`config.mk`:
```
export PLATFORM = asap7
export DESIGN_NAME = stdp_weight_updater
export DESIGN_NICKNAME = d
export VERILOG_FILES = /design/src/rtl/stdp_weight_updater_pkg.sv /design/src/rtl/stdp_delta_clamp.sv /design/src/rtl/stdp_weight_updater.sv
export SDC_FILE = /design/constraint.sdc
export NUM_CORES = 1
export LEC_CHECK = 0
export ABC_AREA = 1
export BUFFER_PORTS_ARGS = -buffer_cell BUFx2_ASAP7_75t_R
export CAP_MARGIN = 20
export CORE_MARGIN = 1
export CORE_UTILIZATION = 40
export CORNER = TC
export DETAILED_ROUTE_END_ITERATION = 16
export PLACE_DENSITY = 0.67
export SLEW_MARGIN = 20
export SYNTH_ARGS = -nofsm -noshare
export SYNTH_HDL_FRONTEND = slang
export SYNTH_SLANG_ARGS = --single-unit
```
`constraint.sdc`:
```
# times in ps, capacitances in fF
create_clock -name clk -period 1810 [get_ports clk]
set_input_delay 181 -clock clk [delete_from_list [all_inputs] [get_ports clk]]
set_output_delay 181 -clock clk [all_outputs]
set_load 0.5 [all_outputs]
```
`src/rtl/stdp_weight_updater_pkg.sv`:
```
// Shared constants, state encoding and saturation helper for the STDP weight updater.
package stdp_weight_updater_pkg;

    localparam int M    = 784;
    localparam int AW   = 10;
    localparam int W    = 24;
    localparam int TW   = 16;
    localparam int TWIN = 20;

    localparam logic signed [W-1:0] WMAX    = 24'sd65536;
    localparam logic signed [W-1:0] WMIN    = -24'sd65536;
    localparam logic signed [W-1:0] A_PLUS  = 24'sd512;
    localparam logic signed [W-1:0] A_MINUS = 24'sd256;

    localparam logic [AW-1:0] LAST_ADDR = AW'(M - 1);

    typedef enum logic [1:0] {
        ST_IDLE  = 2'd0,
        ST_SWEEP = 2'd1,
        ST_DRAIN = 2'd2
    } state_t;

    // Clamp a one-bit-wider sum into the legal weight range; never wraps.
    function automatic logic signed [W-1:0] sat_weight(input logic signed [W:0] sum);
        logic signed [W:0] hi;
        logic signed [W:0] lo;
        hi = WMAX;
        lo = WMIN;
        if (sum > hi)
            return WMAX;
        else if (sum < lo)
            return WMIN;
        else
            return sum[W-1:0];
    endfunction

endpackage

```
`src/rtl/stdp_delta_clamp.sv`:
```
// Combinational STDP update for one synapse: timing compare, step select, add, saturate.
module stdp_delta_clamp
    import stdp_weight_updater_pkg::*;
(
    input  logic signed [W-1:0]  weight,
    input  logic [TW-1:0]        t_post,
    input  logic [TW-1:0]        pre_t,
    input  logic                 pre_valid,
    output logic signed [W-1:0]  weight_new
);

    logic signed [TW:0]  dt;
    logic                potentiate;
    logic signed [W-1:0] delta;
    logic signed [W:0]   sum;

    // A pre spike later than the post spike gives dt<0 and therefore depresses.
    always_comb begin
        dt         = $signed({1'b0, t_post}) - $signed({1'b0, pre_t});
        potentiate = pre_valid && !dt[TW] && (dt <= (TW+1)'(TWIN));
        delta      = potentiate ? A_PLUS : -A_MINUS;
        sum        = (W+1)'(weight) + (W+1)'(delta);
        weight_new = sat_weight(sum);
    end

endmodule

```
`src/rtl/stdp_weight_updater.sv`:
```
// STDP learning engine: on an accepted post spike, sweeps all synapses through a
// 3-stage read / compute / write-back pipeline, one synapse per clock.
//
//  state | meaning
//  IDLE  | waiting for start; tracks t_post so it is captured with start
//  SWEEP | issuing read addresses 0..M-1, one per cycle
//  DRAIN | two cycles letting the last reads reach write-back
module stdp_weight_updater
    import stdp_weight_updater_pkg::*;
(
    input  logic                 clk,
    input  logic                 rst,
    input  logic                 start,
    input  logic                 learn_en,
    input  logic [TW-1:0]        t_post,
    output logic                 busy,
    output logic                 done,
    output logic [AW-1:0]        addr_r,
    input  logic signed [W-1:0]  data_r,
    output logic [AW-1:0]        pre_addr,
    input  logic [TW-1:0]        pre_t,
    input  logic                 pre_valid,
    output logic                 we,
    output logic [AW-1:0]        addr_w,
    output logic signed [W-1:0]  data_w
);

    state_t              state;
    state_t              state_nxt;
    logic                accept;
    logic [AW-1:0]       rd_cnt;
    logic                drain_cnt;
    logic [TW-1:0]       tpost_q;
    logic                iss_vld;
    logic                s1_vld;
    logic [AW-1:0]       s1_addr;
    logic signed [W-1:0] weight_new;
    logic                last_write;

    assign last_write = we && (addr_w == LAST_ADDR);

    // Next-state decode; busy also blocks start during the final write-back cycle.
    always_comb begin
        state_nxt = state;
        accept    = 1'b0;
        case (state)
            ST_IDLE: begin
                accept = start && learn_en && !busy;
                if (accept)
                    state_nxt = ST_SWEEP;
            end
            ST_SWEEP: begin
                if (rd_cnt == LAST_ADDR)
                    state_nxt = ST_DRAIN;
            end
            ST_DRAIN: begin
                if (drain_cnt == 1'b0)
                    state_nxt = ST_IDLE;
            end
            default: state_nxt = ST_IDLE;
        endcase
    end

    // State register, read counter, drain timer and post-spike time capture.
    always_ff @(posedge clk or posedge rst) begin
        if (rst) begin
            state     <= ST_IDLE;
            rd_cnt    <= '0;
            drain_cnt <= 1'b0;
            tpost_q   <= '0;
        end else begin
            state <= state_nxt;
            case (state)
                ST_IDLE: begin
                    tpost_q <= t_post;
                    rd_cnt  <= '0;
                end
                ST_SWEEP: begin
                    rd_cnt    <= rd_cnt + 1'b1;
                    drain_cnt <= 1'b1;
                end
                ST_DRAIN: drain_cnt <= drain_cnt - 1'b1;
                default: ;
            endcase
        end
    end

    // S0: issue read addresses to both RAMs; addresses hold outside SWEEP.
    always_ff @(posedge clk or posedge rst) begin
        if (rst) begin
            iss_vld  <= 1'b0;
            addr_r   <= '0;
            pre_addr <= '0;
        end else begin
            iss_vld <= (state == ST_SWEEP);
            if (state == ST_SWEEP) begin
                addr_r   <= rd_cnt;
                pre_addr <= rd_cnt;
            end
        end
    end

    // S1: RAM data is valid this cycle; track which synapse it belongs to.
    always_ff @(posedge clk or posedge rst) begin
        if (rst) begin
            s1_vld  <= 1'b0;
            s1_addr <= '0;
        end else begin
            s1_vld  <= iss_vld;
            s1_addr <= addr_r;
        end
    end

    stdp_delta_clamp u_delta_clamp (
        .weight     (data_r),
        .t_post     (tpost_q),
        .pre_t      (pre_t),
        .pre_valid  (pre_valid),
        .weight_new (weight_new)
    );

    // S2: registered write-back of the updated weight.
    always_ff @(posedge clk or posedge rst) begin
        if (rst) begin
            we     <= 1'b0;
            addr_w <= '0;
            data_w <= '0;
        end else begin
            we <= s1_vld;
            if (s1_vld) begin
                addr_w <= s1_addr;
                data_w <= weight_new;
            end
        end
    end

    // busy spans accept to the final write; done follows that write by one cycle.
    always_ff @(posedge clk or posedge rst) begin
        if (rst) begin
            busy <= 1'b0;
            done <= 1'b0;
        end else begin
            done <= last_write;
            if (accept)
                busy <= 1'b1;
            else if (last_write)
                busy <= 1'b0;
        end
    end

endmodule

```
* Word level (Yosys, flattened, before mapping)
Index checks and enable logic that the tools add are counted.
** Word-level totals
- Register bits :: 88
- Word-level logic and storage cells :: 51
- Input port bits :: 61
- Output and inout bits :: 57
** Operators by class
- $add $sub $neg :: 4
- Order comparisons :: 3
- Muxes and demuxes :: 12
- Equal/unequal tests :: 7
- Reductions and logical operators :: 12
** Operators by type and width (number)
- 24-bit two-way mux :: 3
- 24-bit by 24-bit adder with 25-bit output :: 1
- 25-bit by 18-bit greater-than comparator with 1-bit output (second input constant) :: 1
- 25-bit by 17-bit less-than comparator with 1-bit output (second input constant) :: 1
- 10-bit equality test (second input constant) :: 2
- 10-bit case mux with 2 select lines :: 1
- 17-bit by 6-bit <= comparator with 1-bit output (second input constant) :: 1
- 16-bit by 16-bit subtractor with 17-bit output :: 1
- 10-bit by 1-bit adder with 10-bit output (second input constant) :: 1
- 2-bit two-way mux :: 3
- 2-bit inequality test (second input constant) :: 3
- 2-bit case mux with 3 select lines :: 1
- 2-bit nonzero test :: 3
- 1-bit logical AND :: 5
- 1-bit two-way mux :: 3
- 3-bit AND reduction :: 1
- 2-bit by 1-bit equality test with 1-bit output (second input constant) :: 1
- 2-bit equality test (second input constant) :: 1
- 1-bit zero test :: 2
- 2-bit zero test :: 1
- 1-bit case mux with 2 select lines :: 1
- 1-bit subtractor (second input constant) :: 1

* Depth between registers and ports, before layout
Gate-level depths: netlist of run 1.
- Word-level depth :: 9
- Depth in mapped cells :: 27
- Depth with buffers taken out :: 26

* Modules after synthesis
From an unflattened synthesis of run 1, not the netlist that was laid out.
** Unflattened totals
- Cells, all modules :: 796
- Area total of the unflattened synthesis :: 98.590 um^2
** Modules (own cells, without submodules)
- stdp_weight_updater :: instances 1, area an instance 55.550 um^2, cells each 367, seq. area each 33.359 um^2
- stdp_delta_clamp :: instances 1, area an instance 43.040 um^2, cells each 429, seq. area each 0.000 um^2

* Least setup slack after synthesis of run 1
Ideal clock, no wire load.
- Path kind :: input-to-reg
- Start point :: input pre_t[6]
- End point :: register data_w[0]
- Library setup time :: 24.2 ps
- Cell stages on the path :: 24
- Path buffers :: 2
- Data required time :: 1785.8 ps
- Path slack :: 989.0 ps
- Data arrival time :: 796.9 ps
- Cells stage by stage :: XNOR2x2 NOR2x2 AOI21x1 OAI21x1 AOI21x1 XOR2x1 NOR2x2 NAND3x2 NOR2x2 BUFx6f XOR2x2 NAND2x2 OAI21x1 INVx1 OAI21x1 AND3x1 NOR2x1 FAx1 INVx1 NAND3x1 NOR2x1 AOI21x1 BUFx6f OAI21x1
** Between the ends
- Longest elaborated chain between the ends :: 9
- Elaborated cells on any way between the ends :: 11
- Those cells by class :: add/sub: 2; order compare: 3; mux: 3; reduce/logical: 3
** Ends and longest elaborated chain
- start, declared :: RTL line stdp_weight_updater.sv:21 : input logic [TW-1:0] pre_t,
- 16-bit by 16-bit subtractor with 17-bit output * :: RTL line stdp_delta_clamp.sv:19 : dt = $signed({1'b0, t_post}) - $signed({1'b0, pre_t});
- parallel branches: the longest is 2 deep, another holds 17-bit by 6-bit <= comparator with 1-bit output
- 1-bit logical AND * :: RTL line stdp_delta_clamp.sv:20 : potentiate = pre_valid && !dt[TW] && (dt <= (TW+1)'(TWIN));
- 24-bit two-way mux * :: RTL line stdp_delta_clamp.sv:21 : delta = potentiate ? A_PLUS : -A_MINUS;
- 24-bit by 24-bit adder with 25-bit output * :: RTL line stdp_delta_clamp.sv:22 : sum = (W+1)'(weight) + (W+1)'(delta);
- 25-bit by 17-bit less-than comparator with 1-bit output :: RTL line stdp_weight_updater_pkg.sv:31 : else if (sum < lo)
- 24-bit two-way mux :: RTL line stdp_weight_updater_pkg.sv:31
- 24-bit two-way mux * :: RTL line stdp_weight_updater_pkg.sv:29 : if (sum > hi)
- end signal, assigned :: RTL line stdp_weight_updater.sv:132 : data_w <= weight_new;
- end, declared :: RTL line stdp_weight_updater.sv:25 : output logic signed [W-1:0] data_w
Every way passes the cells marked *.
A chain may end at the register's enable or synchronous reset.

* Worst setup path after layout of run 1
- Start point :: input pre_t[6]
- End point :: register data_w[5]
Same word-level chain as after synthesis.

==> flow_summary_export.csv, run 1 <==
group,metric,value,unit
sta,rsz0062_at_grt,"no",
die,die_h,17.9,µm
setup_path,required,1856,ps
clock_network,cts.repair.resized,0,
yosys,synth-seq-cells,82,
sta,fmax,1.17,GHz
final_layout,layout.nets,1058,
setup_path,critPathMaxFanout,34,
clock_network,postCtsSetupBuffers,0,
sta,fin_crit_sh,47.0,%
die,coreArea,249,µm²
routing,finalWirelength,1820,µm
hold_path,hold_class,"flip-flop to flip-flop",
sta,fin_crit,851,ps
yosys,syn_area,101,µm²
routing,antenna_left,0,
die,die_area,321,µm²
setup_path,reg2reg_depth,23,
final_layout,utilization,46.8,%
setup_path,worstReg2RegEnd,"data_w[5]",
grt,grt_pass1_wl,3020,µm
clock_network,cts_tree,"built",
die,ioPinCount,118,
clock_network,clk_latency,66,ps
place,dp_hpwl,1530,µm
setup_path,r2r_slack,1004,ps
sta,relSlewSlack,25.7,%
clock_network,root_buffer,"BUFx4",
setup_path,critPathKind,"primary input to flip-flop",
sta,setup_viol,0,
clock_network,postCtsHoldBufs,0,
setup_path,critPathArrivalTime,897,ps
routing,drc,0,
power,power_density,832,nW/µm²
final_layout,antenna_cells,0,
sta,clock_skew,5.29,ps
grt,overflow,0,
routing,wl_per_cell,1.63,µm
setup_path,crit_path_end_kind,"flip-flop",
yosys,yosys_warnings,1,
sta,maxSlewViolCount,0,
final_layout,drive_gt1_share,24.7,%
grt,grt_usage,7.10,%
place,port_buffers,117,
grt,grt_max_degree,50,
clock_network,numCtsBuffers,9,
clock_network,htreeDepth,3,
clock_network,clock_path_buffers,2,
yosys,synth_cell_types,36,
die,die_w,17.9,µm
sta,tightest_slew,238,ps
sta,finalHoldViolCount,0,
routing,first_iter_violations,82,
power,ir_worst_vdd,0.362,mV
sta,setup-tns-final,0,ps
grt,grt_pass1_vias,6497,
place,place_congestion,0.576,
setup_path,setup.worst_path.start,"pre_t[6]",
die,row_count,58,
yosys,synth.avg_cell_area,0.124,µm²
hold_path,worstHoldPathCells,1,
setup_path,cp-endpoint,"data_w[5]",
status,status,"finished, final reports clean",
yosys,synthCells,818,
clock_network,clock_sinks,82,
setup_path,r2r-start,"tpost_q[1]",
setup_path,startpoint_type,"primary input",
routing,dr.pass1.iters,4,
job,maxCapViolations,0,
routing,vias,6788,
yosys,ys_seq_area_share,30.7,%
clock_network,clkTransAtPathRegs,25,ps
final_layout,syn2layout_area_growth,14.9,%
power,power.leakage,0.0849,µW
routing,viasPerCell,6.08,
die,initial_utilization,40.7,%
worst min path at each step:
stage | start | end | slack, ps
finish | iss_vld | s1_vld | 46
global route | iss_vld | s1_vld | 48
CTS | iss_vld | s1_vld | 47
detailed placement | iss_vld | s1_vld | 48
global placement | iss_vld | s1_vld | 47
floorplan | iss_vld | s1_vld | 47
per-layer routing:
layer | vias up | wire length, µm | GRT usage [%]
M1 | 2822 | - | -
M2 | 3624 | 752 | 16.6
M3 | 278 | 865 | 14.0
M4 | 64 | 146 | 2.29
M5 | 0 | 58 | 1.80
M6 | 0 | 0 | 0
M7 | - | 0 | 0
placed cells by master, fill, tap and decap left out, types with 2 or more instances in the layout:
cell,Yosys,routed
BUFx8,0,2
INVx1,132,131
NAND3x1,15,15
BUFx4,0,9
NOR3x1,6,6
OAI21x1,71,71
INVx3,0,2
AND3x1,13,13
NOR2x2,4,4
BUFx2,29,117
OR3x1,3,3
OR2x2,2,2
INVx2,2,3
AO21x1,54,54
AO32x1,7,7
NAND3x2,2,2
AND2x2,21,21
DFFASRHQNx1,82,82
AND5x1,4,4
NAND2x1,119,119
XOR2x2,51,51
AOI211x1,2,2
BUFx6f,4,2
AOI21x1,45,45
XNOR2x2,16,16
NOR2x1,112,112
BUFx3,0,2
TIEHIx1,1,82
OA21x2,5,5
NAND2x2,5,5
logic make-up after synthesis:
group,share of synthesized area (%)
flip-flops,30.7
XOR/XNOR,10.8
buffers and inverters,8.72
adder cells (fa/ha/maj),0.202
AND/OR/NAND/NOR,29.3
other,0.0432
AO/OA/AOI/OAI,20.2
synth_stat cells, drive strengths merged:
cell type  number  area share (%)
INV           134             5.8
XOR2           52             8.3
AND2           21             1.8
OAI21          71             8.2
OR3             3            0.26
XNOR2          16             2.5
TIEHI           1           0.043
NOR2          116              10
BUF            35             2.9
NAND2         124              11
AND3           13             1.1
AND4            1            0.10
NAND3          17             3.0
AOI211          2            0.35
AND5            4            0.46
DFFASRHQN      82              31
OAI22           1            0.14
NOR3            6            0.95
AO21           54             4.7
AO22            1            0.13
OR5             1            0.12
OR4             1            0.10
FA              1            0.20
AOI21          45             5.2
AO32            7            0.81
OR2             2            0.17
OA211           1            0.12
OA21            5            0.50
AOI22           1            0.14
power by group:
part / total, µW / internal, µW / switching [µW]
Clock: 35.5 / 16.2 / 19.3
Combinational: 25.9 / 10.2 / 15.7
Sequential: 35.4 / 35.2 / 0.169
Total: 96.8 / 61.5 / 35.1
critical path: stages:
cell and delay [ps]:
BUFx2 21, XNOR2x2 41, NOR2x2 20, AOI21x1 35, OAI21x1 26, AOI21x1 24, XOR2x1 30, NOR2x2 20
NAND3x2 25, NOR2x2 65, XOR2x2 60, INVx2 19, NAND2x1 20, NOR2x1 15, NAND2x1 11, OAI21x1 19
AND3x1 30, NOR2x1 14, FAx1 61, NAND3x1 19, OAI21x1 82, NAND2x1 25, OAI21x1 17
through the flow:
step | hold slack, ps | area (µm²) | power, µW | worst slack, ps | std cells
after floorplan | 46.6 | 105 | 56.9 | 989 | 899
after global placement | 47.1 | 114 | 62.3 | 887 | 1099
after detailed placement | 47.9 | 114 | 62.5 | 888 | 1101
after CTS | 46.8 | 116 | 97.7 | 962 | 1117
after global routing | 47.7 | 116 | 101 | 929 | 1117
final | 46.2 | 116 | 96.8 | 959 | 1117
final cells by class:
| cell class | count | area, µm² |
|---|---|---|
| sequential | 82 | 31.1 |
| tie | 82 | 3.59 |
| timing repair buffer | 121 | 9.00 |
| clock buffer | 12 | 1.47 |
| fill | 1330 | 132 |
| inverter | 134 | 5.90 |
| multi-input combinational | 566 | 61.3 |
| tap | 116 | 3.38 |
| clock inverter | 4 | 0.583 |
state kept, by name (all words and copies together) (netlist names):
register / cells
busy: 1
addr_w: 10
pre_addr: 10
we: 1
done: 1
iss_vld: 1
tpost_q: 16
state: 2
drain_cnt: 1
data_w: 18
s1_addr: 10
s1_vld: 1
rd_cnt: 10
Note: power is estimated with default switching activity, not from simulation.
==> run 2: changes to the inputs <==
--- a/config.mk
+++ b/config.mk
@@ -5,14 +5,14 @@
 export SDC_FILE = /design/constraint.sdc
 export NUM_CORES = 1
 export LEC_CHECK = 0
-export ABC_AREA = 1
+export ABC_AREA = 0
 export BUFFER_PORTS_ARGS = -buffer_cell BUFx2_ASAP7_75t_R
 export CAP_MARGIN = 20
 export CORE_MARGIN = 1
 export CORE_UTILIZATION = 40
 export CORNER = TC
 export DETAILED_ROUTE_END_ITERATION = 16
-export PLACE_DENSITY = 0.67
+export PLACE_DENSITY = 0.7
 export SLEW_MARGIN = 20
 export SYNTH_ARGS = -nofsm -noshare
 export SYNTH_HDL_FRONTEND = slang
==> constraint.sdc (replaced) <==
# times in ps, capacitances in fF
create_clock -name clk -period 720 [get_ports clk]
set_input_delay 72 -clock clk [delete_from_list [all_inputs] [get_ports clk]]
set_output_delay 72 -clock clk [all_outputs]
set_load 0.5 [all_outputs]
==> run 2 against run 1 <==
  * Critical path depth is 4 lower
  * Via count is 12% lower
  * Cell count is 19% lower
  * Synthesized area is 18% lower
  * Combinational power is 57% higher
  * Largest power group is now registers
  * Sequential share of layout area is 3.9 points higher
  * Sequential power is 140% higher
  * Setup slack worse by 950 ps
  * Clock power is 130% higher
  * Synthesized cell count is 29% lower
  * Critical endpoint is now data_w[16]
  * Non-clock buffer count is 44 higher
  * First-iteration DRC count is 78% higher
==> flow_summary_export.csv, run 2 <==
group,metric,value,unit
grt,grt_pass1_vias,5514,
yosys,syn_area,82.5,µm²
yosys,synth.most_common_cell,"DFFASRHQNx1",
routing,viasPerCell,6.58,
routing,drc,0,
final_layout,largest-register,"data_w",
final_layout,fillerInstances,1040,
sta,rsz0062_at_grt,"yes",
sta,fmax,1.40,GHz
sta,fin_crit_sh,99.0,%
setup_path,critPathMaxStageDelay,76,ps
routing,dr.pass1.iters,3,
die,die_h,16.4,µm
hold_path,hold_class,"primary input to asynchronous set/reset pin",
final_layout,mostFrequentLayoutCell,"BUFx2",
final_layout,largestRegisters,"data_w x18, tpost_q x16",
setup_path,required,781,ps
sta,tightest_slew,168,ps
routing,antenna_left,0,
sta,maxSlewViolCount,0,
yosys,synth.area.top_cells,"DFFASRHQNx1 38%, XNOR2x2 6.0%, OA21x2 5.3%",
grt,overflow,0,
grt,grt_max_degree,56,
grt,grt_usage,7.57,%
place,place_congestion,0.551,
sta,setup_viol,0,
clock_network,clock_sinks,82,
yosys,ys.flop_type,"DFFASRHQNx1",
yosys,async_reset_ff_share,100,%
setup_path,setup.worst_path.start,"tpost_q[2]",
routing,wl_per_cell,1.85,µm
yosys,ys_seq_area_share,37.7,%
yosys,synthCells,583,
place,port_buffers,117,
final_layout,largest_reg_flops,18,
power,power_density,2030,nW/µm²
die,initial_utilization,41.1,%
job,maxCapViolations,0,
sta,fin_crit,713,ps
final_layout,syn2layout_area_growth,23.0,%
yosys,synth_cell_types,46,
yosys,yosys_warnings,1,
routing,dr_wl_m3,786,µm
setup_path,critPathMaxFanout,5,
yosys,synthTopCellsByCount,"82 x DFFASRHQNx1, 70 x INVx1, 43 x OA21x2",
die,coreArea,201,µm²
grt,grt_pass1_wl,2650,µm
setup_path,crit_path_end_kind,"flip-flop",
routing,highest_layer,"M5",
sta,finalHoldViolCount,0,
final_layout,instances_no_fill,909,
sta,clock_skew,4.26,ps
yosys,synth_top_area_cell,"DFFASRHQNx1",
die,die_area,268,µm²
setup_path,r2r-start,"tpost_q[2]",
power,power.leakage,0.0839,µW
place,dp_hpwl,1330,µm
setup_path,critPathArrivalTime,773,ps
die,ioPinCount,118,
sta,setup-tns-final,0,ps
clock_network,numCtsBuffers,9,
setup_path,cpMaxStageDelayCell,"DFFASRHQNx1",
final_layout,drive_gt1_share,43.7,%
routing,first_iter_violations,146,
sta,hold_ws,13.2,ps
final_layout,antenna_cells,0,
setup_path,cp_num_buf_inv,2,
setup_path,cpLargestDelayFamily,"simple AND/OR/NAND/NOR gates",
final_layout,utilization,50.5,%
clock_network,root_buffer,"BUFx4",
clock_network,cts_tree,"built",
clock_network,clk_latency,64,ps
final_layout,layout.nets,862,
routing,finalWirelength,1680,µm
clock_network,clock_path_buffers,2,
place,dp_cells,885,
clock_network,htreeDepth,3,
final_layout,final_cell_mix,"118 x BUFx2, 82 x DFFASRHQNx1, 82 x TIEHIx1",
die,die_w,16.4,µm
routing,vias,5978,
yosys,synth-seq-cells,82,
die,row_count,52,
setup_path,startpoint_type,"flip-flop",
routing,dr_wl_m4,181,µm
power,ir_worst_vdd,0.763,mV
setup_path,cp_cell_sequence,"BUFx3 -> AO211x2 -> AND3x4 -> OA221x2 -> OA211x2 -> XNOR2x2 -> OR5x1 -> OR4x1 -> AO22x2 -> AO21x2 -> OR2x2 -> OA21x2 -> OAI21x1 -> FAx1 -> BUFx3 -> OR3x1 -> OR4x1 -> OR5x1 -> OA21x2",
routing,wl_m2,653,µm
yosys,synth_top_area_share,37.7,%
clock_network,clkTransAtPathRegs,27,ps
status,status,"finished, final reports clean",
yosys,synth.avg_cell_area,0.142,µm²
setup_path,critPathKind,"flip-flop to flip-flop",
clock_network,postCtsHoldBufs,0,
sta,relSlewSlack,47.4,%
[run 2: cell types whose count changed in the layout (fill, tap and decap cells not counted), moves of 36 or more]
cell     delta
AO21x1     -36
OA21x2     +38
NAND2x1    -77
NOR2x1     -99
BUFx3      +41
INVx1      -62
OAI21x1    -62
[run 2: cell type report]
type | instances | area (µm²) | share of cell area, %
Inverter | 71 | 3.16 | 3.12
Clock buffer | 11 | 1.17 | 1.15
Timing Repair Buffer | 165 | 13.3 | 13.1
Tie cell | 82 | 3.59 | 3.53
Tap cell | 104 | 3.03 | 2.99
Multi-Input combinational cell | 389 | 45.5 | 44.8
Clock inverter | 5 | 0.656 | 0.646
Sequential cell | 82 | 31.1 | 30.6
[run 2: per-stage QoR]
step                      total power (µW)  area, µm²  worst slack, ps
after CTS                              207        100             1.83
after floorplan                        113       86.3            0.474
after global routing                   215        102            -3.80
after detailed placement               126       98.4            -12.1
after global placement                 126       98.1            -1.96
final                                  206        102             7.48
[run 2: kinds of logic after synthesis]
group	count (synthesis)	share of synthesized area (%)
DFF	82	37.7
other	1	0.0530
xor gates and xnor gates	56	11.0
and+or+nand+nor	178	20.7
AOI/OAI and AO/OA	146	21.6
adders and majority gates	8	1.36
buffers and inverters	112	7.65
[run 2: what timing repair did]
action                     in CTS  in global routing
setup endpoints to repair      15                 17
hold endpoints to repair        0                  0
gates resized for setup         0                  5
cloned                          1                  0
setup buffers                   1                  4
pin swaps                       2                 19
[run 2: worst paths after layout]
| kind | end | slack (ps) | cells past startpoint |
|---|---|---|---|
| worst max register to register | data_w[16] | 7 | 19 |
| worst min register to register | s1_vld | 44 | 1 |
| worst max-delay path | data_w[16] | 7 | 19 |
| min in group clk | tpost_q[2] | 26 | 2 |
| worst min-delay path | data_w[12] | 13 | 2 |
| max in group asynchronous | state[1] | 586 | 4 |
[run 2: per-layer routing]
| layer | up-vias | GRT usage, % |
|---|---|---|
| M7 | - | 0 |
| M6 | 0 | 0 |
| M5 | 0 | 2.07 |
| M4 | 68 | 2.92 |
| M3 | 267 | 14.8 |
| M2 | 3288 | 17.3 |
| M1 | 2355 | - |
[run 2: report_power, final]
part	internal [µW]	total, µW	switching, µW
logic	19.3	40.6	21.3
clock network	32.2	81.5	49.3
registers	84.2	84.3	0.0762
==> run 3: changes to the inputs <==
--- a/config.mk
+++ b/config.mk
@@ -9,10 +9,10 @@
 export BUFFER_PORTS_ARGS = -buffer_cell BUFx2_ASAP7_75t_R
 export CAP_MARGIN = 20
 export CORE_MARGIN = 1
-export CORE_UTILIZATION = 40
+export CORE_UTILIZATION = 52
 export CORNER = TC
 export DETAILED_ROUTE_END_ITERATION = 16
-export PLACE_DENSITY = 0.7
+export PLACE_DENSITY = 0.85
 export SLEW_MARGIN = 20
 export SYNTH_ARGS = -nofsm -noshare
 export SYNTH_HDL_FRONTEND = slang
==> run 3 against run 2 <==
  * Combinational power fell by 2%
  * Register-to-register slack gained 6 ps
  * Via count is 2.8% higher
  * Setup slack improved by 5.8 ps
  * Fmax is 0.82% higher
  * Die area down 20%
  * Critical path type unchanged
  * Largest cell class unchanged
==> flow_summary_export.csv, run 3 (synthesized netlist as in run 2, its figures left out) <==
group,metric,value,unit
die,row_count,46,
final_layout,mostFrequentLayoutCell,"BUFx2",
final_layout,drive_gt1_share,43.1,%
sta,tightest_slew,171,ps
power,power_density,2030,nW/µm²
setup_path,worstReg2RegEnd,"data_w[16]",
sta,setup_ws,13.3,ps
final_layout,design_area,99.9,µm²
power,ir_worst_vdd,0.864,mV
routing,finalWirelength,1670,µm
sta,fin_crit,707,ps
routing,first_iter_violations,107,
grt,grt_pass1_vias,5796,
die,ioPinCount,118,
final_layout,antenna_cells,0,
sta,clock_skew,3.96,ps
final_layout,largest-register,"data_w",
clock_network,htreeDepth,3,
routing,antenna_left,0,
setup_path,r2r-start,"tpost_q[2]",
place,port_buffers,117,
setup_path,crit_path_end_kind,"flip-flop",
die,die_area,213,µm²
grt,grt_max_degree,46,
clock_network,numCtsBuffers,9,
clock_network,clkTransAtPathRegs,27,ps
place,place_congestion,0.580,
die,coreArea,156,µm²
sta,maxSlewViolCount,0,
routing,vias,6144,
sta,fmax,1.42,GHz
final_layout,largest_reg_flops,18,
die,die_h,14.6,µm
sta,finalHoldViolCount,0,
final_layout,largestRegisters,"data_w x18, tpost_q x16",
hold_path,hold_class,"primary input to flip-flop",
setup_path,critPathMaxFanout,6,
clock_network,root_buffer,"BUFx4",
grt,grt_pass1_wl,2660,µm
power,power.leakage,0.0818,µW
clock_network,cts_tree,"built",
die,initial_utilization,53.0,%
setup_path,critPathKind,"flip-flop to flip-flop",
final_layout,layout.nets,857,
grt,overflow,0,
sta,relSlewSlack,46.7,%
die,die_w,14.6,µm
final_layout,syn2layout_area_growth,21.1,%
clock_network,clock_path_buffers,2,
hold_path,hold_end,"tpost_q[15]",
setup_path,reg2reg_depth,20,
clock_network,clock_sinks,82,
routing,wl_per_cell,1.87,µm
status,status,"finished, final reports clean",
clock_network,clk_latency,65,ps
routing,viasPerCell,6.89,
setup_path,r2r_slack,13,ps
place,dp_hpwl,1350,µm
hold_path,worstHoldPathCells,2,
routing,drc,0,
hold_path,worstHoldStart,"t_post[15]",
sta,setup_viol,0,
place,pre_cts_slack,-18.6,ps
setup_path,required,781,ps
setup_path,setup.worst_path.start,"tpost_q[2]",
final_layout,final_cell_mix,"119 x BUFx2, 82 x DFFASRHQNx1, 82 x TIEHIx1",
place,placed_cell_area,97.4,µm²
sta,fin_crit_sh,98.2,%
sta,setup-tns-final,0,ps
job,maxCapViolations,0,
power,finalPower,203,µW
final_layout,utilization,64.2,%
setup_path,startpoint_type,"flip-flop",
grt,grt_usage,9.56,%
routing,dr.pass1.iters,3,
setup_path,critPathArrivalTime,767,ps
## run 3: routing by layer
metal / track usage (%) / routed length, µm
M6: 0 / 0
M2: 19.9 / 553
M4: 3.38 / 197
M5: 2.42 / 53
M7: 0 / 0
M3: 20.7 / 861
## run 3: layout make-up
| cell class | instances | area, µm² |
|---|---|---|
| inverters | 71 | 3.18 |
| fillers | 797 | 55.7 |
| clock inverters | 5 | 0.481 |
| well taps | 92 | 2.68 |
| repair buffers | 160 | 12.4 |
| flip-flops and latches | 82 | 31.1 |
| multi-input cells | 389 | 45.4 |
| tie cells | 82 | 3.59 |
| clock buffers | 11 | 1.06 |
## run 3: worst max-delay path: stages, from the launching register on
cell and delay (ps):
DFFASRHQNx1 63, BUFx6f 25, AO222x2 43, AND3x1 26, OA221x2 44, OA211x2 40, XNOR2x2 28, OR5x1 51
OR4x1 41, AO22x2 29, AO21x2 25, OR2x2 23, OA21x2 24, OAI21x1 16, FAx1 46, BUFx3 27
BUFx6f 17, OR3x1 26, OR4x1 37, OR5x1 47, OA21x2 20
## run 3: stage by stage
step	hold slack (ps)	cells
floorplan	46.6	664
global placement	47.3	868
detailed placement	47.3	868
CTS	24.0	886
global route	19.8	892
finish	26.0	892
## run 3: where the power goes
part           switching, µW  internal (µW)
sequential            0.0813           84.2
clock                   49.7           29.1
combinational           21.4           18.4
total                   71.2            132
## run 3: repair_timing
action,in CTS,in global routing
cloned,1,0
pin swaps,1,9
setup buffers,1,6
endpoints found under the setup margin,16,16
gates resized for setup,1,1
hold buffers,0,0
## run 3: worst max-delay path by stage
stage               cells after the start  slack (ps)         end
floorplan                              19         0.5   data_w[2]
global route                           21          -3   data_w[5]
finish                                 20          13  data_w[16]
global placement                       19          -3   data_w[9]
detailed placement                     19         -19   data_w[9]
CTS                                    18           4   data_w[9]
